===== src/rtl/fu_cdb_unit.sv =====
// Functional unit between the RS FU bus and the CDB: accepts one instruction,
// runs a single-cycle ALU op or an iterative shift-add multiply, then broadcasts.
module fu_cdb_unit #(
    parameter int DW   = 8,
    parameter int TAGW = 4
) (
    input  logic                 clk,
    input  logic                 rst,
    input  logic                 futransmit,
    input  logic [DW-1:0]        operand,
    input  logic [DW-1:0]        wbs,
    input  logic [1:0][DW-1:0]   depvals,
    input  logic [DW-1:0]        flag,
    input  logic [DW-1:0]        robid,
    output logic                 fuclaimed,
    output logic                 cdbreq,
    input  logic                 cdbgrant,
    output logic [TAGW-1:0]      depins,
    output logic [DW-1:0]        depinval,
    output logic [DW-1:0]        flagout,
    output logic [DW-1:0]        robidout
);

    localparam int CW = $clog2(DW + 1);

    typedef enum logic [1:0] {
        IDLE  = 2'd0,
        MUL   = 2'd1,
        BCAST = 2'd2
    } state_t;

    state_t              state, state_nxt;
    logic [TAGW-1:0]     tag_q;
    logic [DW-1:0]       rob_q;
    logic [DW-1:0]       res_q;
    logic                carry_q;
    logic [2*DW-1:0]     prod_q;
    logic [2*DW-1:0]     mcand_q;
    logic [DW-1:0]       mplier_q;
    logic [CW-1:0]       cnt_q;

    logic [2:0]          opcode;
    logic                is_mul;
    logic [DW-1:0]       op_a, op_b;
    logic                cin;
    logic [2:0]          shamt;
    logic [DW:0]         wide;
    logic [DW-1:0]       alu_res;
    logic                alu_carry;
    logic [2*DW-1:0]     prod_add;
    logic                mul_last;
    logic                unused_bits;

    assign opcode   = operand[2:0];
    assign is_mul   = (opcode == 3'd7);
    assign op_a     = depvals[0];
    assign op_b     = depvals[1];
    assign cin      = flag[0];
    assign shamt    = op_b[2:0];
    assign prod_add = mplier_q[0] ? (prod_q + mcand_q) : prod_q;
    assign mul_last = (cnt_q == CW'(1));

    assign unused_bits = ^{flag[DW-1:1], operand[DW-1:3], wbs[DW-1:TAGW]};

    // Carry is the bit that falls off the DW-wide result; for SUB it is the borrow.
    always_comb begin
        wide      = '0;
        alu_res   = '0;
        alu_carry = 1'b0;
        case (opcode)
            3'd0: begin
                wide      = {1'b0, op_a} + {1'b0, op_b} + {{DW{1'b0}}, cin};
                alu_res   = wide[DW-1:0];
                alu_carry = wide[DW];
            end
            3'd1: begin
                wide      = {1'b0, op_a} - {1'b0, op_b} - {{DW{1'b0}}, cin};
                alu_res   = wide[DW-1:0];
                alu_carry = wide[DW];
            end
            3'd2: alu_res = op_a & op_b;
            3'd3: alu_res = op_a | op_b;
            3'd4: alu_res = op_a ^ op_b;
            3'd5: begin
                wide      = {1'b0, op_a} << shamt;
                alu_res   = wide[DW-1:0];
                alu_carry = wide[DW];
            end
            3'd6: begin
                wide      = {op_a, 1'b0} >> shamt;
                alu_res   = wide[DW:1];
                alu_carry = wide[0];
            end
            default: ;
        endcase
    end

    always_ff @(posedge clk) begin
        if (!rst)
            state <= IDLE;
        else
            state <= state_nxt;
    end

    always_comb begin
        state_nxt = state;
        case (state)
            IDLE:    if (futransmit) state_nxt = is_mul ? MUL : BCAST;
            MUL:     if (mul_last)   state_nxt = BCAST;
            BCAST:   if (cdbgrant)   state_nxt = IDLE;
            default: state_nxt = IDLE;
        endcase
    end

    // Datapath only loads in IDLE, so futransmit while claimed cannot disturb it.
    always_ff @(posedge clk) begin
        if (!rst) begin
            tag_q    <= '0;
            rob_q    <= '0;
            res_q    <= '0;
            carry_q  <= 1'b0;
            prod_q   <= '0;
            mcand_q  <= '0;
            mplier_q <= '0;
            cnt_q    <= '0;
        end else begin
            case (state)
                IDLE: begin
                    if (futransmit) begin
                        tag_q <= wbs[TAGW-1:0];
                        rob_q <= robid;
                        if (is_mul) begin
                            prod_q   <= '0;
                            mcand_q  <= {{DW{1'b0}}, op_a};
                            mplier_q <= op_b;
                            cnt_q    <= CW'(DW);
                            res_q    <= '0;
                            carry_q  <= 1'b0;
                        end else begin
                            res_q   <= alu_res;
                            carry_q <= alu_carry;
                        end
                    end
                end
                MUL: begin
                    prod_q   <= prod_add;
                    mcand_q  <= mcand_q << 1;
                    mplier_q <= mplier_q >> 1;
                    cnt_q    <= cnt_q - CW'(1);
                    if (mul_last) begin
                        res_q   <= prod_add[DW-1:0];
                        carry_q <= |prod_add[2*DW-1:DW];
                    end
                end
                default: ;
            endcase
        end
    end

    always_comb begin
        fuclaimed = (state != IDLE);
        cdbreq    = (state == BCAST);
        depins    = cdbreq ? tag_q : '0;
        depinval  = cdbreq ? res_q : '0;
        robidout  = cdbreq ? rob_q : '0;
        flagout   = cdbreq ? {{(DW-2){1'b0}}, carry_q, (res_q == '0)} : '0;
    end

endmodule


===== config.mk =====
export PLATFORM = ihp-sg13g2
export DESIGN_NAME = fu_cdb_unit
export DESIGN_NICKNAME = d
export VERILOG_FILES = /design/src/rtl/fu_cdb_unit.sv
export SDC_FILE = /design/constraint.sdc
export NUM_CORES = 1
export LEC_CHECK = 0
export ABC_AREA = 1
export BUFFER_PORTS_ARGS = -buffer_cell sg13g2_buf_1
export CELL_PAD_IN_SITES_DETAIL_PLACEMENT = 0
export CELL_PAD_IN_SITES_GLOBAL_PLACEMENT = 2
export CORE_MARGIN = 35
export CORE_UTILIZATION = 38
export DETAILED_ROUTE_END_ITERATION = 10
export PLACE_DENSITY = 0.86
export SYNTH_ARGS = -nofsm -noshare
export SYNTH_HDL_FRONTEND = slang
export SYNTH_SLANG_ARGS = --single-unit

===== constraint.sdc =====
create_clock -name clk -period 2.7 [get_ports clk]
set_clock_uncertainty 0.15 [all_clocks]
set_input_delay 0.135 -clock clk [delete_from_list [all_inputs] [get_ports clk]]
set_output_delay 0.135 -clock clk [all_outputs]
set_load 0.005 [all_outputs]

# --- Yosys cells after proc, flatten, opt, wreduce, memory -nomap -nowiden ---
# Index checks and enable logic that the tools add are counted.
classes:
  eq_ne: 14
  bitwise: 3
  n_shift: 2
  n_reduce_logical: 10
  mux: 32
  n_addsub: 6
op_table:
  columns: ["operator", "n"]
  rows:
  - ["two-way mux 16 bit", 5]
  - ["case mux 16 bit (2 select lines)", 2]
  - ["two-way mux 8 bit", 7]
  - ["case mux 8 bit (7 select lines)", 1]
  - ["case mux 8 bit (2 select lines)", 2]
  - ["adder 16 bit", 1]
  - ["equality test 3 bit (second input constant)", 4]
  - ["two-way mux 4 bit", 3]
  - ["two-way mux 2 bit", 5]
  - ["adder 8 x 8 -> 9 bit", 1]
  - ["adder 9 x 1 -> 9 bit", 1]
  - ["AND reduction 3 bit", 3]
  - ["<< shifter 8 x 3 -> 9 bit", 1]
  - [">> shifter 9 x 3 -> 9 bit", 1]
  - ["subtractor 8 x 8 -> 9 bit", 1]
  - ["subtractor 9 x 1 -> 9 bit", 1]
  - ["bitwise AND 8 bit", 1]
  - ["logical NOT 8 bit", 1]
  - ["bitwise OR 8 bit", 1]
  - ["case mux 4 bit (2 select lines)", 1]
  - ["OR reduction 8 bit", 1]
  - ["bitwise XOR 8 bit", 1]
  - ["equality test 3 x 2 -> 1 bit (second input constant)", 2]
  - ["inequality test 2 bit (second input constant)", 3]
  - ["other kinds (14)", 17]
totals:
  ff_bits: 67
  word_cells: 76
  out_inout_bits: 30
  input_bits: 52

# --- Depth between registers and ports, before layout ---
# Gate-level depths: netlist (run 1).
depth:
  word_depth: 6
  mapped_depth: 24
  mapped_depth_nobuf: 24

# --- Worst setup path after synthesis (run 1) ---
# OpenSTA, ideal clock, no wires.
synth_path:
  kind: "flip-flop to flip-flop"
  startpoint: "reg mcand_q[0]"
  endpoint: "reg carry_q"
  period_less_slack_ns: 1.820
  n_path_buf: 0
  setup_slack_ns: 0.880
  path_stages_with_launch: 22
  required_time_ns: 2.427
  setup_ns: 0.123
  t_arrival_ns: 1.547
  path_cell_list: "dfrbpq_1 nand2_2 o21ai_1 nand2_2 nand2_2 nand2_2 nand2_2 nand2_2 nand2b_2 nand3_1 nand2_2 nand3_1 nand2_2 nand3_1 nand2b_2 nand3_1 nand2b_2 nand2_2 nand2_2 nand3_1 a21oi_2 a21oi_2"
synth_between:
  elab_chain_len: 5
synth_lines:
  columns: ["element", "line", "source"]
  rows:
  - ["start: declaration", "38", "logic [2*DW-1:0] mcand_q;"]
  - ["start signal: assignment", "134", "mcand_q <= {{DW{1'b0}}, op_a};"]
  - ["start signal: assignment", "147", "mcand_q <= mcand_q << 1;"]
  - ["adder 16 bit", "60", "assign prod_add = mplier_q[0] ? (prod_q + mcand_q) : prod_q;"]
  - ["two-way mux 16 bit", "60", null]
  - ["OR reduction 8 bit", "152", "carry_q <= |prod_add[2*DW-1:DW];"]
  - ["two-way mux 1 bit", "150", "if (mul_last) begin"]
  - ["case mux 1 bit (2 select lines)", "127", "case (state)"]
  - ["end signal: assignment", "141", "carry_q <= alu_carry;"]
  - ["end signal: assignment", "152", null]
  - ["end: declaration", "36", "logic carry_q;"]
# Every way passes these cells. The select of a mux whose other input is x is not followed.
# A chain may end at the register's enable or synchronous reset.

# --- Final worst setup path (run 1) ---
layout_path:
  startpoint: "in depvals[0] (netlist name)"
  endpoint: "reg carry_q"
layout_between:
  elab_chain_len: 6
  elab_cells_between_ends: 10
  classes_between: "4 x add/sub; 2 x shift; 4 x mux"
layout_lines:
  columns: ["element", "line", "source"]
  rows:
  - ["start: declaration", "12", "input logic [1:0][DW-1:0] depvals,"]
  - ["subtractor 8 x 8 -> 9 bit or adder 8 x 8 -> 9 bit (tied branches)", "77, 72", null]
  - ["subtractor 9 x 1 -> 9 bit or adder 9 x 1 -> 9 bit (tied branches)", "77, 72", null]
  - ["case mux 1 bit (4 select lines) (*)", "70", "case (opcode)"]
  - ["two-way mux 1 bit (*)", "132", "if (is_mul) begin"]
  - ["two-way mux 1 bit (*)", "129", "if (futransmit) begin"]
  - ["case mux 1 bit (2 select lines) (*)", "127", null]
# Every way passes the cells marked *; elsewhere a longest branch is shown, timed or not. The select of a mux whose other input is x is not followed.

==> metrics.md, run 1 <==
| Metric | Value |
|---|---|
| Final antenna-violating net count | `0` |
| Cell variety after synth | `38` |
| Avg Cell Area, Syn | `11.8 µm²` |
| FF+latch area | `~3300 µm²` |
| Antenna diodes | `0` |
| Register area share after synthesis | `0.334` |
| Area leader, netlist | `dfrbpq_1` |
| Core area | `roughly 25000 µm²` |
| Total Die Area | `around 53000 µm²` |
| Fill count | `~1600` |
| Failing checks | `max-fanout violations` |
| DP HPWL | `about 19000 µm` |
| CP Launch Type | `input port` |
| Tot GR Track Use | `0.0579` |
| Fraction of the mapped netlist area in simple logic gates | `0.305` |
| Max-fanout violation count | `1` |
| Comb power frac | `0.156` |
| Setup Total Neg Slack | `0 ns` |
| Mux contribution to synthesized area | `0.00185` |
| Critical Path AT | `2.15 ns` |
| CP delay by family, top | `simple AND/OR/NAND/NOR gates` |
| GPL Wtd Cong | `roughly 0.54` |
| FF-to-FF Start | `mcand_q[0]` |
| Crit path largest cell delay | `about 0.34 ns` |
| Slew Limit Fails | `0` |
| Crit path launch | `depvals[0]` |
| Post-CTS setup buffer count | `0` |
| P_leak | `862 nW` |
| Antenna violations before repair | `0` |
| Crit Path Max Fanout | `6` |
| P_sw | `0.734 mW` |
| WL final | `23100 µm` |
| Fmax | `~470 MHz` |
| Power Density | `roughly 280 nW/µm²` |
| Setup-failing EPs final | `0` |
| Wire length per cell | `22.9 µm` |
| Area of the multi-input gates | `approximately 5400 µm²` |
| Yosys warns | `1` |
| DR iter-0 viols | `~260` |
| CTS tree | `built` |
| Crit path required time | `~2.7 ns` |
| Max cap viols | `0` |
| PortBufs | `between 50 and 60` |
| Die Wd | `231 µm` |
| Clock Latency Late Sink | `~0.30 ns` |
| Bufs and invs on worst path | `2` |
| Compound-Gate Fraction of Synth Area | `0.217` |
| Most common cell on crit path | `nand2_2` |
| First-pass GRT wire length | `~37000 µm` |
| Synth top area share | `0.334` |
| Hold Path Class | `input port to flip-flop` |
| Starting density of the core | `0.396` |
| Most frequent cell after synthesis | `nand2_1` |
| Hold buffer count at CTS | `20` |
| Final worst path period share | `0.789` |
| Area growth syn-to-layout | `20.0%` |
| Fraction of final layout cells sized beyond drive strength 1 | `0.0644` |
| Post-Synthesis Cells | `between 800 and 900` |
| Seq pwr share | `0.455` |
| GRT overflow | `0` |
| Worst vdd ir | `approximately 0.0029 V` |
| Site row count | `41` |
| Clock sinks | `67` |
| Detailed Routing Iterations Pass 1 | `4` |
| Max clock buf depth | `2` |
| Clk root buf | `buf_8` |
| Pint | `around 2.5 mW` |
| Post-CTS sizing | `0` |
| Tapcells inserted | `0` |
| Post-synthesis register bit count | `67` |
| Min cycle time layout | `~2.1 ns` |
| I/O pins | `82` |
| Largest net degree at the start of global routing | `17` |
| Final hold slack | `0.0111 ns` |
| PnR Total Power | `3.27 mW` |
| Num CTS Buffers | `17` |
| Top_reg_cell synth | `dfrbpq_1` |
| Hold Startpoint | `depvals[13]` |
| Crit path capture type | `flip-flop` |
| Critical path cell sequence | `dlygate4sd3_1 > buf_1 > xnor2_1 > nor2_2 > o21ai_1 > and2_2 > nand2_2 > nand3_1 > nand2_2 > nand2_2 > nand2_2 > nand2_2 > nand3_1 > a21oi_2 > nand2_2 > nand2_2 > nand2_2 > a21oi_2 > nand3_1 > a21oi_2 > a21oi_2` |
| Via density | `between 5 and 6` |
| Mapped cell area | `between 9000 and 10000 µm²` |
| Clk network pwr share | `0.389` |
| RSZ-0062 raised after global routing | `no` |
| CP max stage cell | `dlygate4sd3_1` |
| Status | `complete, but fails checks` |
| Switching share of power | `0.225` |
| WS Path Type | `input port to flip-flop` |
| Vias | `between 5000 and 6000` |
| Final net count | `1051` |
| Slew at the pin with the worst max-slew slack | `0.581 ns` |
| Vias in the first global route | `around 5800` |
| Fin. Hold Viols | `0` |
| Slew HR | `0.768` |
| Post-synthesis xor/xnor area fraction | `0.0310` |
| Die H | `~230 µm` |
| H-tree level count | `4` |
| Largest family of logic cells by synthesized area | `simple AND/OR/NAND/NOR gates` |
| Worst-path clk slew | `0.03 ns` |
| Synth top area cells | `dfrbpq_1, a21oi_1, nand2_1, nor2_1, o21ai_1` |
| Most common library cells after synthesis | `nand2_1, a21oi_1, inv_1` |
| DRC errors left | `0` |
[worst paths after layout]
path	endpoint	slack [ns]	cells after the start
worst max-delay path	carry_q	0.57	21
worst min-delay path	mplier_q[5]	0.01	5
worst max register to register	carry_q	0.58	19
worst min register to register	rob_q[2]	0.14	2
[area by class of cell]
cell class | count | share of cell area
multi-input cells | 601 | 0.462
clock buffers | 17 | 0.0636
inverters | 115 | 0.0534
clock inverters | 13 | 0.00600
flip-flops and latches | 67 | 0.278
repair buffers | 124 | 0.0917
tie cells | 73 | 0.0449
[worst min-delay path, stage by stage]
cell     delay (ns)
buf_1          0.08
inv_1          0.07
nor2_1         0.05
a21oi_1        0.04
a21oi_1        0.06
[power by group through the flow]
stage / Clock, mW / Sequential, mW / Combinational, mW
after floorplan: 0 / 1.49 / 0.353
after global placement: 0 / 1.50 / 0.477
after detailed placement: 0 / 1.50 / 0.485
after CTS: 1.30 / 1.49 / 0.508
after global routing: 1.35 / 1.49 / 0.577
final: 1.27 / 1.49 / 0.509
[layer usage]
layer | global-route usage | vias up | share of wire | wire (µm)
Metal1 | - | 3030 | - | -
Metal2 | 0.130 | 2482 | 0.49 | 11200
Metal3 | 0.104 | 105 | 0.49 | 11400
Metal4 | 0 | 4 | 0.022 | 503
Metal5 | 0 | - | 0.00013 | 3
[cells in the final DEF, fill, tap and decap left out, drive strengths merged, types with 6 or more instances in the layout]
cell	n
dfrbpq	67
nand2b	15
nor3	11
nor2b	11
tiehi	67
dlygate4sd3	20
nand3	44
o21ai	69
a21oi	120
buf	121
xnor2	16
nand4	7
inv	128
a22oi	15
nand2	165
tielo	6
a221oi	12
nor2	91
[sequential cells by signal, indices dropped and copies added (netlist names)]
register  count
tag_q         4
cnt_q         4
prod_q       16
mplier_q      8
res_q         8
carry_q       1
mcand_q      16
rob_q         8
state         2
[logic make-up after synthesis]
group	Yosys count
other cells	2
xor+xnor	21
simple gates	359
mux	1
compound gates	220
buf+inv	164
flops	67
[per-stage QoR]
stage	instances	area [µm²]	util	setup WS [ns]
CTS	1010	11800	0.475	0.540
global placement	960	10600	0.428	0.594
finish	1010	11800	0.475	0.570
floorplan	905	10300	-	0.880
global route	1010	11800	0.475	0.334
detailed placement	960	10600	0.428	0.560
(Power assumes the default switching activity.)
==> run 2: changes to the inputs <==
--- a/config.mk
+++ b/config.mk
@@ -10,9 +10,9 @@
 export CELL_PAD_IN_SITES_DETAIL_PLACEMENT = 0
 export CELL_PAD_IN_SITES_GLOBAL_PLACEMENT = 2
 export CORE_MARGIN = 35
-export CORE_UTILIZATION = 38
+export CORE_UTILIZATION = 35
 export DETAILED_ROUTE_END_ITERATION = 10
-export PLACE_DENSITY = 0.86
+export PLACE_DENSITY = 0.79
 export SYNTH_ARGS = -nofsm -noshare
 export SYNTH_HDL_FRONTEND = slang
 export SYNTH_SLANG_ARGS = --single-unit
==> constraint.sdc (replaced) <==
create_clock -name clk -period 2.2 [get_ports clk]
set_clock_uncertainty 0.15 [all_clocks]
set_input_delay 0.11 -clock clk [delete_from_list [all_inputs] [get_ports clk]]
set_output_delay 0.11 -clock clk [all_outputs]
set_load 0.005 [all_outputs]
==> run 2 against run 1 <==
Net effect:
- the flow still finishes with violations (max-fanout violations)
- sequential cell count stayed put
- critical endpoint unchanged
- non-clock buffer count grew 13
- first-iteration DRC count is 14% higher
- highest routed layer unchanged
- largest power group unchanged
- power increased by 23%
- via count grew 1.2%
==> metrics.md, run 2 (synthesis results as in run 1) <==
| Metric | Value |
|---|---|
| Status | `complete, but fails checks` |
| Failing checks | `max-fanout violations` |
| Via density | `about 5.6` |
| Worst Hold End | `mplier_q[3]` |
| Final net count | `1064` |
| Fmax | `around 490 MHz` |
| P_leak | `between 900 and 1000 nW` |
| Power Density | `between 300 and 400 nW/µm²` |
| DRC errors left | `0` |
| Critical Path Stages | `19` |
| Tot GR Track Use | `0.0577` |
| Site row count | `43` |
| Starting density of the core | `0.361` |
| CP delay by family, top | `simple AND/OR/NAND/NOR gates` |
| Area growth syn-to-layout | `20.9%` |
| Vias in the first global route | `~6000` |
| Num CTS Buffers | `17` |
| R2R setup slack | `0.15 ns` |
| CP max stage cell | `dfrbpq_1` |
| Wire length per cell | `23.2 µm` |
| Slew at the pin with the worst max-slew slack | `0.367 ns` |
| Clock Latency Late Sink | `0.30 ns` |
| Slew Limit Fails | `0` |
| Core area | `approximately 27000 µm²` |
| Crit path required time | `~2.2 ns` |
| Vias | `about 5700` |
| Antenna violations before repair | `0` |
| Die H | `around 240 µm` |
| Clk root buf | `buf_8` |
| Post-route cell area | `around 12000 µm²` |
| Fraction of final layout cells sized beyond drive strength 1 | `0.0655` |
| DP HPWL | `just under 20000 µm` |
| Hold Crit Depth | `5` |
| Final worst path period share | `0.933` |
| DR iter-0 viols | `a little under 300` |
| Fin. Hold Viols | `0` |
| CP Launch Type | `flip-flop` |
| I/O pins | `just over 80` |
| GPL Wtd Cong | `0.533` |
| Placed cell area | `about 11000 µm²` |
| Final antenna-violating net count | `0` |
| Crit Path Max Fanout | `4` |
| Biggest regs | `mcand_q x16, prod_q x16` |
| Post-route insts no fill | `1023` |
| Area of the multi-input gates | `around 5400 µm²` |
| FF+latch area | `~3300 µm²` |
| Max cap viols | `0` |
| Setup Total Neg Slack | `0 ns` |
| WL final | `about 24000 µm` |
| First-pass GRT wire length | `~37000 µm` |
| Clock sinks | `67` |
| Worst-path clk slew | `0.03 ns` |
| Largest net degree at the start of global routing | `17` |
| Tapcells inserted | `0` |
| Worst vdd ir | `0.00411 V` |
| Bufs and invs on worst path | `0` |
| Critical path cell sequence | `nor2_2 > o21ai_1 > nand2_2 > nand2_2 > nand2_2 > nand2_2 > nand2_2 > nand2b_2 > nand3_1 > nand2_2 > nand3_1 > nor2b_1 > a21oi_1 > nor2b_1 > nand3_1 > nand2_1 > nand3_1 > a21oi_2 > a21oi_2` |
| Detailed Routing Iterations Pass 1 | `5` |
| Final setup margin | `0.147 ns` |
| Max clock buf depth | `2` |
| Max-fanout violation count | `1` |
| GRT overflow | `0` |
| Worst r2r path cells | `19` |
| Slew HR | `0.854` |
| Dpl ws | `about 0.12 ns` |
| Commonest non-fill, non-tap cells in the layout | `nand2_1, inv_1, buf_1` |
| Placed cell count | `between 900 and 1000` |
| Antenna diodes | `0` |
| Critical Path AT | `2.08 ns` |
| Commonest non-fill, non-tap cell in the layout | `nand2_1` |
| Min cycle time layout | `2.05 ns` |
| Setup-failing EPs final | `0` |
| Most common cell on crit path | `nand2_2` |
| CTS tree | `built` |
| Hold Path Class | `input port to flip-flop` |
| Reg-to-reg endpoint | `carry_q` |
| WS Path Type | `flip-flop to flip-flop` |
| Crit path capture type | `flip-flop` |
| Fill count | `between 1500 and 2000` |
| FF-to-FF Start | `mcand_q[1]` |
| Hold Startpoint | `depvals[11]` |
| Crit path largest cell delay | `0.23 ns` |
| Die Wd | `approximately 240 µm` |
| PortBufs | `around 60` |
| Total Die Area | `56400 µm²` |
| H-tree level count | `4` |
==> run 2: layer usage <==
metal	wire length, µm	vias to the layer above	track usage
Metal1	-	3053	-
Metal2	11200	2519	0.128
Metal3	11900	108	0.105
Metal4	613	6	0
Metal5	35	-	0
==> run 2: worst register-to-register path, stage by stage (launching register included) <==
cell and delay (ns):
dfrbpq_1 0.23, nor2_2 0.06, o21ai_1 0.14, nand2_2 0.07, nand2_2 0.05, nand2_2 0.05
nand2_2 0.05, nand2_2 0.07, nand2b_2 0.04, nand3_1 0.11, nand2_2 0.05, nand3_1 0.10
nor2b_1 0.10, a21oi_1 0.10, nor2b_1 0.15, nand3_1 0.11, nand2_1 0.05, nand3_1 0.11
a21oi_2 0.08, a21oi_2 0.06
==> run 2: how the worst max path moves through the flow <==
stage / startpoint / to / slack [ns]
after floorplan: mcand_q[0] / carry_q / 0.38
after global placement: prod_q[0] / carry_q / 0.13
after detailed placement: depvals[0] / carry_q / 0.12
after CTS: depvals[0] / carry_q / 0.1
after global routing: mcand_q[1] / prod_q[15] / -0.01
final: mcand_q[1] / carry_q / 0.15
==> run 2: what timing repair did <==
| item | 4_1_cts | 5_1_grt |
|---|---|---|
| hold buffers | 19 | 0 |
| gates resized for setup | 0 | 2 |
| setup buffers | 0 | 3 |
| endpoints found under the hold margin | 20 | 0 |
| endpoints found under the setup margin | 0 | 3 |
==> run 2: cell type report <==
class,count,share of cell area
Clock buffer,17,0.0631
Clock inverter,13,0.00596
Inverter,115,0.0530
Multi-Input combinational cell,601,0.459
Sequential cell,67,0.277
Tie cell,73,0.0446
Timing Repair Buffer,137,0.0982
==> run 2: power breakdown <==
group | switching (mW) | total, mW | internal [mW]
clock network | 0.466 | 1.57 | 1.10
logic | 0.414 | 0.629 | 0.215
registers | 0.0367 | 1.83 | 1.79
==> run 2: per-stage QoR <==
stage	util	power [mW]	hold slack, ns
after global placement	0.394	2.44	0.130
after CTS	0.436	4.07	0.00603
final	0.436	4.03	0.0206
after detailed placement	0.394	2.45	0.137
after floorplan	-	2.26	0.0811
after global routing	0.436	4.22	0.0533
==> run 3: changes to the inputs <==
--- a/config.mk
+++ b/config.mk
@@ -10,9 +10,9 @@
 export CELL_PAD_IN_SITES_DETAIL_PLACEMENT = 0
 export CELL_PAD_IN_SITES_GLOBAL_PLACEMENT = 2
 export CORE_MARGIN = 35
-export CORE_UTILIZATION = 35
+export CORE_UTILIZATION = 38
 export DETAILED_ROUTE_END_ITERATION = 10
-export PLACE_DENSITY = 0.79
+export PLACE_DENSITY = 0.86
 export SYNTH_ARGS = -nofsm -noshare
 export SYNTH_HDL_FRONTEND = slang
 export SYNTH_SLANG_ARGS = --single-unit
==> constraint.sdc (replaced) <==
create_clock -name clk -period 2.51 [get_ports clk]
set_clock_uncertainty 0.15 [all_clocks]
set_input_delay 0.1255 -clock clk [delete_from_list [all_inputs] [get_ports clk]]
set_output_delay 0.1255 -clock clk [all_outputs]
set_load 0.005 [all_outputs]
==> run 3 against run 2 <==
Net effect:
- the flow finishes with violations (negative hold slack, max-fanout violations)
- combinational power down 13%
- count of clock-buffer cells in the layout unchanged
- cell area down 0.20%
- die area down 5.6%
- critical path depth unchanged
- hold slack worse by 0.023 ns
- first-iteration DRC count down 24%
- sequential share of layout area about the same
- global-route usage down 0.053 points
- cell count down 0.78%
- via count down 1.7%
- largest cell class unchanged
==> metrics.md, run 3 (synthesis results as in run 1) <==
| Metric | Value |
|---|---|
| Commonest non-fill, non-tap cells in the layout | `nand2_1, inv_1, a21oi_1` |
| First-pass GRT wire length | `between 30000 and 40000 µm` |
| Tapcells inserted | `0` |
| Num CTS Buffers | `17` |
| P_leak | `around 850 nW` |
| R2R setup slack | `around 0.44 ns` |
| Fin. Hold Viols | `1` |
| Crit Path Max Fanout | `5` |
| Biggest regs | `mcand_q x16, prod_q x16` |
| Max cap viols | `0` |
| Worst r2r path cells | `19` |
| GRT overflow | `0` |
| Largest net degree at the start of global routing | `17` |
| FF-to-FF Start | `mcand_q[0]` |
| Hold Startpoint | `depvals[0]` |
| DRC errors left | `0` |
| WS Path Type | `flip-flop to flip-flop` |
| Reg-to-reg endpoint | `carry_q` |
| Area of the multi-input gates | `about 5400 µm²` |
| Post-route insts no fill | `approximately 1000` |
| I/O pins | `82` |
| Slew Limit Fails | `0` |
| Final net count | `1056` |
| Detailed Routing Iterations Pass 1 | `4` |
| Commonest non-fill, non-tap cell in the layout | `nand2_1` |
| CTS tree | `built` |
| Fill count | `1596` |
| Die H | `231 µm` |
| Hold Path Class | `input port to flip-flop` |
| Clock sinks | `67` |
| Slew HR | `0.797` |
| Area growth syn-to-layout | `20.6%` |
| Clock Latency Late Sink | `0.30 ns` |
| WL final | `23000 µm` |
| Final antenna-violating net count | `0` |
| Power Density | `between 200 and 300 nW/µm²` |
| H-tree level count | `4` |
| Final worst path period share | `0.823` |
| Hold Crit Depth | `3` |
| DP HPWL | `18900 µm` |
| Crit path required time | `between 2 and 3 ns` |
| Antenna violations before repair | `0` |
| Core area | `around 25000 µm²` |
| Worst vdd ir | `0.00520 V` |
| Fraction of final layout cells sized beyond drive strength 1 | `0.0640` |
| Tot GR Track Use | `0.0572` |
| Starting density of the core | `0.396` |
| Crit path capture type | `flip-flop` |
| GPL Wtd Cong | `0.543` |
| Placed cell count | `about 960` |
| Total Die Area | `53300 µm²` |
| Worst Hold End | `mcand_q[0]` |
| PortBufs | `59` |
| Max clock buf depth | `2` |
| Die Wd | `roughly 230 µm` |
| Clk root buf | `buf_8` |
| RSZ-0062 raised after global routing | `no` |
| Via density | `5.51` |
| Antenna diodes | `0` |
| FF+latch area | `between 3000 and 4000 µm²` |
| Final hold slack | `-0.00273 ns` |
| Slew at the pin with the worst max-slew slack | `a little over 0.5 ns` |
| Setup Total Neg Slack | `0 ns` |
| Status | `complete, but fails checks` |
| Wire length per cell | `about 23 µm` |
| CP Launch Type | `flip-flop` |
| Failing checks | `negative hold slack, max-fanout violations` |
| Setup-failing EPs final | `0` |
| Critical Path AT | `around 2.1 ns` |
| Fmax | `around 480 MHz` |
| Worst-path clk slew | `0.03 ns` |
| Vias in the first global route | `5777` |
| Min cycle time layout | `slightly above 2 ns` |
| Vias | `5591` |
| DR iter-0 viols | `220` |
| Site row count | `just over 40` |
| Max-fanout violation count | `1` |
## run 3: changes by cell type in the layout (fill, tap and decap cells not counted), sizes merged
cell / change
buf: -12
dlygate4sd3: +5
dlygate4sd2: -1
## run 3: power by group
| group | switching, mW | internal, mW | total (mW) |
|---|---|---|---|
| Clock | 0.403 | 0.968 | 1.37 |
| Sequential | 0.0326 | 1.57 | 1.60 |
| Combinational | 0.354 | 0.193 | 0.547 |
## run 3: metal layers
metal	wire [µm]	GRT usage	share of wire
Metal2	11100	0.126	0.49
Metal3	11400	0.105	0.50
Metal4	417	0	0.018
Metal5	8	0	0.00035
## run 3: worst max path at each step
stage                    start      end  slack, ns  depth (start not counted)
floorplan           mcand_q[0]  carry_q       0.69                         21
global route        mcand_q[0]  carry_q       0.23                         19
detailed placement  mcand_q[0]  carry_q       0.42                         19
global placement    mcand_q[0]  carry_q       0.42                         19
CTS                 mcand_q[0]  carry_q       0.40                         19
finish              mcand_q[0]  carry_q       0.44                         19
## run 3: cell type report
cell class	instances	share of cell area
clock buffer	17	0.0632
clock inverter	13	0.00597
inverter	115	0.0531
multi-input combinational	601	0.460
sequential	67	0.277
tie	73	0.0447
timing repair buffer	129	0.0966
## run 3: critical path: stages, from the launching register on
cell	delay (ns)
dfrbpq_1	0.24
nand2_2	0.08
o21ai_1	0.16
nand2_2	0.07
nand2_2	0.05
nand2_2	0.05
nand2_2	0.04
nand2_2	0.07
nand2b_2	0.04
nand3_1	0.11
nand2_2	0.05
nand3_1	0.10
nor2b_1	0.10
a21oi_1	0.09
nor2b_1	0.13
nand3_1	0.12
nand2_1	0.05
nand3_1	0.10
a21oi_2	0.08
a21oi_2	0.06
## run 3: repair_timing
item                                    4_1_cts  5_1_grt
endpoints found under the hold margin        20        0
hold buffers                                 23        0
setup buffers                                 0        0
endpoints found under the setup margin        0        0
gates resized for setup                       0        0
## run 3: per-stage QoR
step / power (mW) / utilization / instance area [µm²] / setup slack, ns / hold slack (ns)
finish: 3.52 / 0.477 / 11900 / 0.443 / -0.00273
floorplan: 1.98 / - / 10300 / 0.690 / 0.0966
global route: 3.68 / 0.477 / 11900 / 0.228 / 0.0210
global placement: 2.13 / 0.429 / 10700 / 0.423 / 0.130
detailed placement: 2.13 / 0.429 / 10700 / 0.420 / 0.134
CTS: 3.55 / 0.477 / 11900 / 0.402 / 0.00281
